This run uses the IHP SG13G2 PDK with a modified .lib file. The gates' delay, capacitance and power values were changed, so the results differ from those of the original IHP SG13G2. The other PDK files (.lef, .gds, wire RC) are unchanged.

## config.mk

```make
export PLATFORM = ihp-sg13g2
export DESIGN_NAME = fetch_unit
export DESIGN_NICKNAME = d
export VERILOG_FILES = /design/src/rtl/core_pkg.sv /design/src/rtl/fetch_unit.sv
export SDC_FILE = /design/constraint.sdc
export NUM_CORES = 1
export LEC_CHECK = 0
export BUFFER_PORTS_ARGS = -buffer_cell sg13g2_buf_2
export CAP_MARGIN = 40
export CORE_MARGIN = 22
export CORE_UTILIZATION = 35
export DETAILED_ROUTE_END_ITERATION = 8
export GPL_TIMING_DRIVEN = 0
export LIB_FILES = /design/modified/sg13g2_stdcell_typ_1p20V_25C.lib
export SLEW_MARGIN = 20
export SYNTH_ARGS = -nofsm -noshare
export SYNTH_HDL_FRONTEND = slang
export SYNTH_SLANG_ARGS = --single-unit
```

## constraint.sdc

```tcl
create_clock -name CLK -period 1.8 [get_ports CLK]
set_input_delay 0.36 -clock CLK [delete_from_list [all_inputs] [get_ports CLK]]
set_output_delay 0.36 -clock CLK [all_outputs]
set_load 0.005 [all_outputs]
```

## src/rtl/core_pkg.sv

```systemverilog
// Shared definitions for the 8-bit core: opcode map, fetch FSM encoding,
// and the immediate sign-extension helper.
package core_pkg;

  localparam logic [1:0] OP_ALU = 2'b00;
  localparam logic [1:0] OP_LD  = 2'b01;
  localparam logic [1:0] OP_ST  = 2'b10;
  localparam logic [1:0] OP_JMP = 2'b11;

  typedef enum logic {
    ST_FETCH = 1'b0,
    ST_HALT  = 1'b1
  } fetch_state_e;

  function automatic logic [7:0] sext6to8(input logic [5:0] v);
    return {{2{v[5]}}, v};
  endfunction

endpackage

```

## src/rtl/fetch_unit.sv

```systemverilog
// Instruction fetch stage: PC, IR register with valid/ready to decode.
// Unconditional jumps are resolved here and never reach decode.
module fetch_unit
  import core_pkg::*;
#(
  parameter int unsigned MEM_DEPTH = 26,
  parameter logic [7:0]  RESET_PC  = 8'h00
) (
  input  logic       CLK,
  input  logic       RST_N,
  output logic [7:0] ADD,
  input  logic [7:0] Ins,
  output logic [7:0] IR,
  output logic [7:0] IR_PC,
  output logic       VALID,
  input  logic       READY,
  output logic       HALTED
);

  fetch_state_e r_state, w_state_nxt;
  logic [7:0]   r_pc, r_ir, r_ir_pc;
  logic         r_valid;
  logic [7:0]   w_pc_nxt, w_ir_nxt, w_ir_pc_nxt, w_target;
  logic         w_valid_nxt, w_advance, w_oob;

  assign w_advance = !r_valid || READY;
  assign w_oob     = ({1'b0, r_pc} >= 9'(MEM_DEPTH));

  always_ff @(posedge CLK or negedge RST_N) begin
    if (!RST_N) begin
      r_state <= ST_FETCH;
      r_pc    <= RESET_PC;
      r_ir    <= 8'h00;
      r_ir_pc <= 8'h00;
      r_valid <= 1'b0;
    end else begin
      r_state <= w_state_nxt;
      r_pc    <= w_pc_nxt;
      r_ir    <= w_ir_nxt;
      r_ir_pc <= w_ir_pc_nxt;
      r_valid <= w_valid_nxt;
    end
  end

  // Next-state, jump target and next-PC in one block so the range check,
  // opcode decode and self-jump detection all see the same PC.
  always_comb begin
    w_state_nxt = r_state;
    w_pc_nxt    = r_pc;
    w_ir_nxt    = r_ir;
    w_ir_pc_nxt = r_ir_pc;
    w_valid_nxt = r_valid;
    w_target    = r_pc + 8'd1 + sext6to8(Ins[5:0]);
    if (r_state == ST_HALT) begin
      w_valid_nxt = r_valid && !READY;
    end else if (w_advance) begin
      if (w_oob) begin
        w_state_nxt = ST_HALT;
        w_valid_nxt = 1'b0;
      end else if (Ins[7:6] != OP_JMP) begin
        w_ir_nxt    = Ins;
        w_ir_pc_nxt = r_pc;
        w_valid_nxt = 1'b1;
        w_pc_nxt    = r_pc + 8'd1;
      end else if (w_target == r_pc) begin
        w_state_nxt = ST_HALT;
        w_valid_nxt = 1'b0;
      end else begin
        w_pc_nxt    = w_target;
        w_valid_nxt = 1'b0;
      end
    end
  end

  always_comb begin
    ADD    = r_pc;
    IR     = r_ir;
    IR_PC  = r_ir_pc;
    VALID  = r_valid;
    HALTED = (r_state == ST_HALT);
  end

endmodule

```

## ihp-sg13g2_excerpts/config.mk

```make
# From ihp-sg13g2/config.mk (excerpt)
# A value set with ?= is a default, which the design's own settings replace.
export DONT_USE_CELLS += \
sg13g2_lgcp_1 \
sg13g2_sighold \
sg13g2_slgcp_1 \
sg13g2_dfrbp_2
export IO_PLACER_V ?= Metal2
export IO_PLACER_H ?= Metal3
export MIN_ROUTING_LAYER    ?= Metal2
export MAX_ROUTING_LAYER    ?= Metal5
```

## ihp-sg13g2_excerpts/tech.lef

```lef
# From ihp-sg13g2/lef/sg13g2_tech.lef (excerpt)
LAYER Metal2
  TYPE ROUTING ;
  DIRECTION VERTICAL ;
  PITCH 0.48 ;
  WIDTH 0.20 ;
END Metal2
LAYER Metal3
  TYPE ROUTING ;
  DIRECTION HORIZONTAL ;
  PITCH 0.42 ;
  WIDTH 0.20 ;
END Metal3
LAYER Metal4
  TYPE ROUTING ;
  DIRECTION VERTICAL ;
  PITCH 0.48 ;
  WIDTH 0.20 ;
END Metal4
LAYER Metal5
  TYPE ROUTING ;
  DIRECTION HORIZONTAL ;
  PITCH 0.42 ;
  WIDTH 0.20 ;
END Metal5
# From ihp-sg13g2/lef/sg13g2_stdcell.lef (excerpt)
SITE CoreSite
  CLASS CORE ;
  SIZE 0.48 BY 3.78 ;
END CoreSite
```

## ihp-sg13g2_excerpts/setRC.tcl

```tcl
# From ihp-sg13g2/setRC.tcl (excerpt)
# Resistance in kohm and capacitance in pF, per um of wire. Final timing uses extracted values instead.
set_layer_rc -layer Metal2 -resistance 2.53519E-03 -capacitance 1.69121E-04
set_layer_rc -layer Metal3 -resistance 1.54329E-03 -capacitance 1.82832E-04
set_layer_rc -layer Metal4 -resistance 6.31424E-04 -capacitance 1.66454E-04
set_layer_rc -layer Metal5 -resistance 6.84051E-04 -capacitance 8.57431E-05
set_wire_rc -signal -resistance 2.07259E-03 -capacitance 1.73072E-04
set_wire_rc -clock -resistance 2.48603E-03 -capacitance 1.44812E-04
```

## ihp-sg13g2_excerpts/modified/cells.lib

```liberty
/* Modified .lib (not the original IHP SG13G2 values) */
/* Excerpt of the modified library that the flow read. It holds, for a selection of cell families,
   the type with the most total area after synthesis. It also covers part of the worst setup path
   after synthesis. Some of that path's arcs have their delay table, with only the index points near
   the path's slews and loads. Where several tables fit an arc's edges, the slowest sets its delay;
   tables that set no delay on this path are left out. Further tables are examples, with their first
   few index points only. Other cells, attributes and tables are omitted. */
/* /design/modified/sg13g2_stdcell_typ_1p20V_25C.lib (modified) */
library (sg13g2_stdcell_typ_1p20V_25C) {
  delay_model : table_lookup;
  capacitive_load_unit (1,pf);
  leakage_power_unit : "1pW";
  time_unit : "1ns";
  voltage_unit : "1V";
  nom_voltage : 1.2;
  power_lut_template (POWER_7x7ds1) {
    variable_1 : input_transition_time;
    variable_2 : total_output_net_capacitance;
  }
  lu_table_template (TIMING_DELAY_7x7ds1) {
    variable_1 : input_net_transition;
    variable_2 : total_output_net_capacitance;
  }
  power_lut_template (passive_POWER_7x1ds1) {
    variable_1 : input_transition_time;
  }
  cell (sg13g2_a21oi_1) {
    area : 9.072;
    cell_leakage_power : 82.4234;
    pin (Y) {
      direction : "output";
      function : "!((A1*A2)+B1)";
    }
    pin (A1) {
      direction : "input";
      capacitance : 0.00247141;
      rise_capacitance : 0.00244845;
      fall_capacitance : 0.00249437;
    }
    pin (A2) {
      direction : "input";
      capacitance : 0.00250058;
      rise_capacitance : 0.00253857;
      fall_capacitance : 0.00246259;
    }
    pin (B1) {
      direction : "input";
      capacitance : 0.0023602;
      rise_capacitance : 0.00241802;
      fall_capacitance : 0.00230239;
    }
  }
  cell (sg13g2_a221oi_1) {
    area : 14.5152;
    pin (Y) {
      direction : "output";
      function : "!((A1*A2)+(B1*B2)+C1)";
      timing () {
        related_pin : "B1";
        timing_sense : negative_unate;
        timing_type : combinational;
        when : "(A1 * !A2 * B2 * !C1)";
        cell_rise (TIMING_DELAY_7x7ds1) {
          index_1 ("0.0186, 0.0966, 0.174");
          index_2 ("0.001, 0.0234");
          values ( \
            "0.0753941, 0.234023", \
            "0.096463, 0.257501", \
            "0.111853, 0.278014" \
          );
        }
      }
    }
    pin (A1) {
      direction : "input";
      capacitance : 0.00243257;
      rise_capacitance : 0.00241182;
      fall_capacitance : 0.00245332;
    }
    pin (A2) {
      direction : "input";
      capacitance : 0.00246203;
      rise_capacitance : 0.00250162;
      fall_capacitance : 0.00242244;
    }
    pin (B1) {
      direction : "input";
      capacitance : 0.00239811;
      rise_capacitance : 0.00239129;
      fall_capacitance : 0.00240494;
    }
    pin (B2) {
      direction : "input";
      capacitance : 0.00247688;
      rise_capacitance : 0.0025299;
      fall_capacitance : 0.00242387;
    }
    pin (C1) {
      direction : "input";
      capacitance : 0.00234184;
      rise_capacitance : 0.00240536;
      fall_capacitance : 0.00227831;
    }
  }
  cell (sg13g2_and2_1) {
    area : 9.072;
    cell_leakage_power : 60.5484;
    pin (X) {
      direction : "output";
      function : "(A*B)";
      timing () {
        related_pin : "B";
        timing_sense : positive_unate;
        timing_type : combinational;
        cell_fall (TIMING_DELAY_7x7ds1) {
          index_1 ("0.0186, 0.0966");
          index_2 ("0.001, 0.0234");
          values ( \
            "0.041168, 0.0790366", \
            "0.0652352, 0.103861" \
          );
        }
      }
    }
    pin (A) {
      direction : "input";
      capacitance : 0.00193235;
      rise_capacitance : 0.00193372;
      fall_capacitance : 0.00193096;
    }
    pin (B) {
      direction : "input";
      capacitance : 0.00192745;
      rise_capacitance : 0.00196802;
      fall_capacitance : 0.00188688;
    }
  }
  cell (sg13g2_buf_1) {
    area : 7.2576;
    pin (X) {
      direction : "output";
      function : "A";
      timing () {
        related_pin : "A";
        timing_sense : positive_unate;
        timing_type : combinational;
        cell_rise (TIMING_DELAY_7x7ds1) {
          index_1 ("0.0186, 0.0966, 0.174");
          index_2 ("0.0234, 0.039");
          values ( \
            "0.117621, 0.162069", \
            "0.152213, 0.196733", \
            "0.174195, 0.21863" \
          );
        }
      }
    }
    pin (A) {
      direction : "input";
      capacitance : 0.0026029;
      rise_capacitance : 0.00263664;
      fall_capacitance : 0.00256916;
    }
  }
  cell (sg13g2_buf_8) {
    area : 23.5872;
    cell_leakage_power : 408.687;
    pin (X) {
      direction : "output";
      function : "A";
    }
    pin (A) {
      direction : "input";
      capacitance : 0.00985065;
      rise_capacitance : 0.0100152;
      fall_capacitance : 0.00968613;
    }
  }
  cell (sg13g2_dfrbpq_1) {
    area : 48.9888;
    cell_leakage_power : 352.256;
    pin (Q) {
      direction : "output";
      function : "IQ";
      timing () {
        related_pin : "CLK";
        timing_sense : non_unate;
        timing_type : rising_edge;
        cell_rise (TIMING_DELAY_7x7ds1) {
          index_1 ("0.0186, 0.0966, 0.174");
          index_2 ("0.001, 0.0234, 0.039");
          values ( \
            "0.126613, 0.17946, 0.214546", \
            "0.157045, 0.210359, 0.245539", \
            "0.177837, 0.231053, 0.266224" \
          );
        }
      }
    }
    pin (CLK) {
      direction : "input";
      capacitance : 0.00279738;
      rise_capacitance : 0.00299904;
      fall_capacitance : 0.0025621;
      internal_power () {
        rise_power (passive_POWER_7x1ds1) {
          index_1 ("0.0186, 0.0966");
          values ( \
            "0.00839557, 0.00810198" \
          );
        }
      }
    }
    pin (D) {
      direction : "input";
      capacitance : 0.00143382;
      rise_capacitance : 0.00142363;
      fall_capacitance : 0.00144402;
    }
    pin (RESET_B) {
      direction : "input";
      capacitance : 0.00513753;
      rise_capacitance : 0.00514756;
      fall_capacitance : 0.00512916;
    }
    ff (IQ,IQN) {
      clear : "RESET_B'";
      clocked_on : "CLK";
      next_state : "D";
    }
  }
  cell (sg13g2_inv_1) {
    area : 5.4432;
    cell_leakage_power : 40.9521;
    pin (Y) {
      direction : "output";
      function : "!(A)";
      timing () {
        related_pin : "A";
        timing_sense : negative_unate;
        timing_type : combinational;
        cell_rise (TIMING_DELAY_7x7ds1) {
          index_1 ("0.0186, 0.0966");
          index_2 ("0.001, 0.0234, 0.039");
          values ( \
            "0.0193308, 0.0798031, 0.120449", \
            "0.0374434, 0.119736, 0.162001" \
          );
        }
      }
    }
    pin (A) {
      direction : "input";
      capacitance : 0.00324022;
      rise_capacitance : 0.0032987;
      fall_capacitance : 0.00318175;
    }
  }
  cell (sg13g2_mux2_1) {
    area : 18.144;
    cell_leakage_power : 140.413;
    pin (X) {
      direction : "output";
      function : "(!S*A0)+(S*A1)";
      timing () {
        related_pin : "A0";
        timing_sense : positive_unate;
        timing_type : combinational;
        cell_rise (TIMING_DELAY_7x7ds1) {
          index_1 ("0.0186, 0.0966");
          index_2 ("0.001, 0.0234");
          values ( \
            "0.0715415, 0.135491", \
            "0.103701, 0.167952" \
          );
        }
      }
    }
    pin (A0) {
      direction : "input";
      capacitance : 0.00216883;
      rise_capacitance : 0.00220195;
      fall_capacitance : 0.0021357;
    }
    pin (A1) {
      direction : "input";
      capacitance : 0.00225;
      rise_capacitance : 0.00228298;
      fall_capacitance : 0.00221701;
    }
    pin (S) {
      direction : "input";
      capacitance : 0.00393924;
      rise_capacitance : 0.00397534;
      fall_capacitance : 0.00390314;
    }
  }
  cell (sg13g2_nand2_1) {
    area : 7.2576;
    cell_leakage_power : 43.0602;
    pin (Y) {
      direction : "output";
      function : "!(A*B)";
      internal_power () {
        related_pin : "B";
        rise_power (POWER_7x7ds1) {
          index_1 ("0.0186, 0.0966, 0.174");
          index_2 ("0.001, 0.0234, 0.039");
          values ( \
            "0.00222505, 0.00239335, 0.00236519", \
            "0.00205104, 0.00223807, 0.002244", \
            "0.00218375, 0.00216773, 0.00221006" \
          );
        }
      }
    }
    pin (A) {
      direction : "input";
      capacitance : 0.00251076;
      rise_capacitance : 0.00254705;
      fall_capacitance : 0.00247447;
    }
    pin (B) {
      direction : "input";
      capacitance : 0.00259096;
      rise_capacitance : 0.00269355;
      fall_capacitance : 0.00248837;
    }
  }
  cell (sg13g2_nand3_1) {
    area : 9.072;
    pin (Y) {
      direction : "output";
      function : "!(A*B*C)";
      timing () {
        related_pin : "B";
        timing_sense : negative_unate;
        timing_type : combinational;
        cell_fall (TIMING_DELAY_7x7ds1) {
          index_1 ("0.0186, 0.0966");
          index_2 ("0.001, 0.0234, 0.039");
          values ( \
            "0.0362541, 0.128277, 0.191518", \
            "0.0539246, 0.151684, 0.215244" \
          );
        }
      }
    }
    pin (A) {
      direction : "input";
      capacitance : 0.0025054;
      rise_capacitance : 0.00253669;
      fall_capacitance : 0.00247411;
    }
    pin (B) {
      direction : "input";
      capacitance : 0.00261826;
      rise_capacitance : 0.00270997;
      fall_capacitance : 0.00252654;
    }
    pin (C) {
      direction : "input";
      capacitance : 0.00259188;
      rise_capacitance : 0.00269722;
      fall_capacitance : 0.00248654;
    }
  }
  cell (sg13g2_nor2_1) {
    area : 7.2576;
    cell_leakage_power : 33.1694;
    pin (Y) {
      direction : "output";
      function : "!(A+B)";
      timing () {
        related_pin : "A";
        timing_sense : negative_unate;
        timing_type : combinational;
        cell_rise (TIMING_DELAY_7x7ds1) {
          index_1 ("0.0186, 0.0966");
          index_2 ("0.001, 0.0234");
          values ( \
            "0.0289441, 0.119313", \
            "0.0452713, 0.140788" \
          );
        }
      }
    }
    pin (A) {
      direction : "input";
      capacitance : 0.00340556;
      rise_capacitance : 0.00337364;
      fall_capacitance : 0.00343748;
    }
    pin (B) {
      direction : "input";
      capacitance : 0.00326935;
      rise_capacitance : 0.0033519;
      fall_capacitance : 0.00318678;
    }
  }
  cell (sg13g2_o21ai_1) {
    area : 9.072;
    cell_leakage_power : 79.7832;
    pin (Y) {
      direction : "output";
      function : "!((A1+A2)*B1)";
      timing () {
        related_pin : "A2";
        timing_sense : negative_unate;
        timing_type : combinational;
        cell_fall (TIMING_DELAY_7x7ds1) {
          index_1 ("0.0186, 0.0966");
          index_2 ("0.001, 0.0234");
          values ( \
            "0.0393224, 0.133673", \
            "0.0625656, 0.168741" \
          );
        }
      }
      internal_power () {
        related_pin : "B1";
        rise_power (POWER_7x7ds1) {
          index_1 ("0.0186, 0.0966");
          index_2 ("0.001, 0.0234, 0.039");
          values ( \
            "0.00181245, 0.00236207, 0.00235391", \
            "0.00164831, 0.00210947, 0.00215118" \
          );
        }
      }
    }
    pin (A1) {
      direction : "input";
      capacitance : 0.003911;
      rise_capacitance : 0.00401845;
      fall_capacitance : 0.00380355;
    }
    pin (A2) {
      direction : "input";
      capacitance : 0.0038751;
      rise_capacitance : 0.00409195;
      fall_capacitance : 0.00365825;
    }
    pin (B1) {
      direction : "input";
      capacitance : 0.00372317;
      rise_capacitance : 0.00382756;
      fall_capacitance : 0.00361878;
    }
  }
  cell (sg13g2_or2_1) {
    area : 9.072;
    cell_leakage_power : 80.4265;
    pin (X) {
      direction : "output";
      function : "(A+B)";
      timing () {
        related_pin : "B";
        timing_sense : positive_unate;
        timing_type : combinational;
        cell_rise (TIMING_DELAY_7x7ds1) {
          index_1 ("0.0966, 0.174");
          index_2 ("0.001, 0.0234");
          values ( \
            "0.0803191, 0.141999", \
            "0.100247, 0.162711" \
          );
        }
      }
    }
    pin (A) {
      direction : "input";
      capacitance : 0.00207375;
      rise_capacitance : 0.00206581;
      fall_capacitance : 0.00208168;
    }
    pin (B) {
      direction : "input";
      capacitance : 0.00192958;
      rise_capacitance : 0.00197313;
      fall_capacitance : 0.00188603;
    }
  }
  cell (sg13g2_xnor2_1) {
    area : 14.5152;
    cell_leakage_power : 83.7498;
    pin (Y) {
      direction : "output";
      function : "!(A^B)";
      timing () {
        related_pin : "A";
        timing_sense : non_unate;
        timing_type : combinational;
        cell_rise (TIMING_DELAY_7x7ds1) {
          index_1 ("0.0186, 0.0966, 0.174");
          index_2 ("0.001, 0.0234, 0.039");
          values ( \
            "0.0538521, 0.184551, 0.273584", \
            "0.0811184, 0.216397, 0.30579", \
            "0.0980567, 0.243903, 0.334069" \
          );
        }
      }
    }
    pin (A) {
      direction : "input";
      capacitance : 0.00483474;
      rise_capacitance : 0.00486328;
      fall_capacitance : 0.0048062;
    }
    pin (B) {
      direction : "input";
      capacitance : 0.00437595;
      rise_capacitance : 0.00439426;
      fall_capacitance : 0.00435763;
    }
  }
}
```

The following results are with the modified .lib, not the original.
== Cells and area after synthesis, for the excerpt's cell types ==
{| class="wikitable"
|+ Instances and area
! cell !! number !! area (um2)
|-
| dfrbpq_1 || 26 || 1273.7
|-
| o21ai_1 || 30 || 272.2
|-
| nand2_1 || 24 || 174.2
|-
| mux2_1 || 9 || 163.3
|-
| a21oi_1 || 11 || 99.8
|-
| nor2_1 || 12 || 87.1
|-
| and2_1 || 9 || 81.6
|-
| a221oi_1 || 5 || 72.6
|-
| nand3_1 || 8 || 72.6
|-
| inv_1 || 11 || 59.9
|-
| buf_8 || 2 || 47.2
|-
| xnor2_1 || 2 || 29.0
|-
| buf_1 || 3 || 21.8
|-
| or2_1 || 2 || 18.1
|-
| other types (11) || 25 || 281.1
|-
| total || 179 || 2754.1
|}

== Slew, load and delay along the worst setup path after synthesis ==
OpenSTA, ideal clock, no wires.

* Kind: input -> register
* Input arrival: 0.3600 ns

{| class="wikitable"
|+ Arcs
! cell !! pins !! edges !! input slew (ns) !! load capacitance (pF) !! arc delay (ns) !! output arrival (ns)
|-
| buf_1 || A->X || rise->rise || 0.0000 || 0.0300 || 0.1282 || 0.4882
|-
| or2_1 || B->X || rise->rise || 0.1329 || 0.0041 || 0.0982 || 0.5865
|-
| o21ai_1 || A2->Y || rise->fall || 0.0292 || 0.0044 || 0.0570 || 0.6434
|-
| and2_1 || B->X || fall->fall || 0.0511 || 0.0062 || 0.0601 || 0.7035
|-
| a221oi_1 || B1->Y || fall->rise || 0.0209 || 0.0078 || 0.1242 || 0.8277
|-
| a21o_2 || A2->X || rise->rise || 0.1318 || 0.0054 || 0.1132 || 0.9409
|-
| nand3_1 || B->Y || rise->fall || 0.0254 || 0.0073 || 0.0639 || 1.0048
|-
| o21ai_1 || A2->Y || fall->rise || 0.0585 || 0.0014 || 0.0766 || 1.0814
|}

* Arrival time: 1.0814 ns
* Required time: 1.6964 ns
* Setup slack: 0.6151 ns

The following results are with the modified .lib, not the original.
==> results.yml <==
cts:
  cts_hold_buffers: 0
  postCtsResizedCells: 0
  clockBufferDepth: 2
  htreeDepth: 2
  clkTransAtPathRegs_ns: 0.05
  postCtsSetupRepairBufs: 0
  numCtsBuffers: 5
  clk_latency_ns: 0.20
  cts_tree: "built"
  cts_sinks: 26
  root_buffer: "buf_4"
timing:
  fin_ws_ns: 0.457
  fanout_violations: 0
  setup_violations: 0
  hold_slack_ns: 0.210
  rsz0062_at_grt: "false"
  fin_skew_ns: 0.00278
  worst_pin_slew_ns: 0.244
  min_period_ns: 1.34
  finalHoldViolations: 0
  slew_headroom_pct: 90.3
  drv_slew: 0
  finalCritPeriodShare_pct: 74.6
  setup_tns_ns: 0
  max_freq_mhz: 745
routing:
  drt-metal2-wl_um: 3080
  wl_um: 5680
  top_layer: "Metal4"
  avgRoutedWirePerCell_um: 24.3
  avgViaCountPerCell: 5.92
  route.metal3.wl_um: 2570
  first_iter_violations: 69
  drcViolationCount: 0
  ant_nets: 0
  wl_metal4_um: 28
  firstDrtPassIters: 4
  via_count: 1385
setup_path:
  crit_type: "reg -> reg"
  r2r_cells: 10
  rrSetupSlack_ns: 0.46
  regToRegEndpoint: "ADD[6]"
  critPathCaptureType: "flip-flop"
  crit_start: "ADD[1]"
  crit_fanout: 8
  cp_data_required_time_ns: 1.90
  critPathArrivalTime_ns: 1.44
  crit_path_end: "ADD[6]"
  r2r_start: "ADD[1]"
  cp-start-kind: "flip-flop"
run:
  drv_cap: 0
cells_and_area:
  final_common_cell: "buf_2"
  final.fill_count: 493
  diodes: 0
  layout_common_cells: "buf_2, o21ai_1, dfrbpq_1, nand2_1, buf_1"
  seqCellArea_um2: 1270
  postLayoutCoreUtil_pct: 42.4
  nets: 245
  drive_gt1_share_pct: 20.5
  multiInputGateArea_um2: 1300
  synthToLayoutAreaGrowth_pct: 18.2
grt:
  antenna_found_initial: 0
  grt_pass1_wl_um: 8680
  grt.total_usage_pct: 4.41
  overflow: 0
  grt_pass1_vias: 1359
  grt_max_degree: 9
synthesis:
  synth_top_area_share_pct: 46.2
  yosysSeqAreaShare_pct: 46.2
  syn-cell-area_um2: 2750
  ys_seq_elements: 26
  yosys_warnings: 1
  synthCells: 179
  syn_nets: 190
  yosysTopAreaCell: "dfrbpq_1"
  ys_types: 25
  synthTopCellsByArea: "dfrbpq_1, o21ai_1, nand2_1, mux2_1, a21oi_1"
  syn_area_per_cell_um2: 15.4
status:
  status: "finished, final reports clean"
power_and_ir_drop:
  leakagePower_uw: 0.147
  peakVddDrop_uv: 1780
  p_per_area_nw_per_um2: 266
placement:
  preCtsSetupSlack_ns: 0.288
  post-dp-hpwl_um: 4730
  numPortBuffers: 34
  gp_congestion: 0.519
die:
  chipWidth_um: 133
  io_pins: 37
  coreArea_um2: 7680
  nWellTaps: 0
  initial_core_util_pct: 35.9
  die-area_um2: 17600
  die_h_um: 133
  num_rows: 23
hold_path:
  hp-class: "reg -> reg"
[state kept, by name, summed over array words and instances, names as in the netlist]
| signal | flops |
|---|---|
| ADD | 8 |
| IR | 8 |
| IR_PC | 8 |
| HALTED | 1 |
| VALID | 1 |
[power by group]
group          switching (uW)  internal [uW]
Clock                     121            104
Combinational            36.7           22.8
Sequential                  0            581
[per-stage QoR]
step	instances	total power, uW	instance area, um2
floorplan	179	622	2750
global placement	213	643	3060
detailed placement	227	649	3160
CTS	234	873	3260
global route	234	895	3260
finish	234	866	3260
[logic make-up after synthesis]
kind of cell	Yosys count	synth area share, %
AO/OA/AOI/OAI	52	18.8
XOR/XNOR	4	2.11
buffers and inverters	20	6.39
AND/OR/NAND/NOR	68	20.6
flip-flops	26	46.2
multiplexers	9	5.93
[synth_stat cells (all sizes together)]
master and number:
xnor2 2, inv 11, a221oi 5, nand3 8, nor2 12, a21o 3
a21oi 11, and3 2, nor4 1, and4 1, and2 9, nor3 5
dfrbpq 26, or2 2, a22oi 3, buf 9, xor2 2, mux2 9
nand2b 4, o21ai 30, nand2 24
[area by class of cell]
class                      instances  share of cell area [%]
timing repair buffer              48                    12.6
sequential                        26                    39.1
inverter                          11                    1.84
buffer                             9                    3.57
multi-input combinational        133                    40.1
clock buffer                       7                    2.79
[critical path: stages, from the launching register on]
cell	delay (ns)
dfrbpq_1	0.17
buf_8	0.08
buf_1	0.15
and3_1	0.11
buf_4	0.11
a21o_1	0.12
o21ai_1	0.07
a221oi_1	0.13
a21o_2	0.13
nand3_1	0.08
o21ai_1	0.09
[worst min path at each step]
stage | from | endpoint | slack, ns | cells past startpoint
after floorplan | IR_PC[5] | IR_PC[5] | 0.20 | 1
after global placement | IR_PC[6] | IR_PC[6] | 0.20 | 1
after detailed placement | IR_PC[7] | IR_PC[7] | 0.20 | 1
after CTS | IR_PC[7] | IR_PC[7] | 0.22 | 1
after global routing | IR_PC[7] | IR_PC[7] | 0.22 | 1
final | IR_PC[7] | IR_PC[7] | 0.21 | 1
[routing by layer]
layer / GRT usage [%] / vias up
Metal3: 7.00 / 8
Metal1: - / 751
Metal4: 0 / 0
Metal2: 11.1 / 626
Metal5: 0 / -
(Power assumes the default switching activity.)
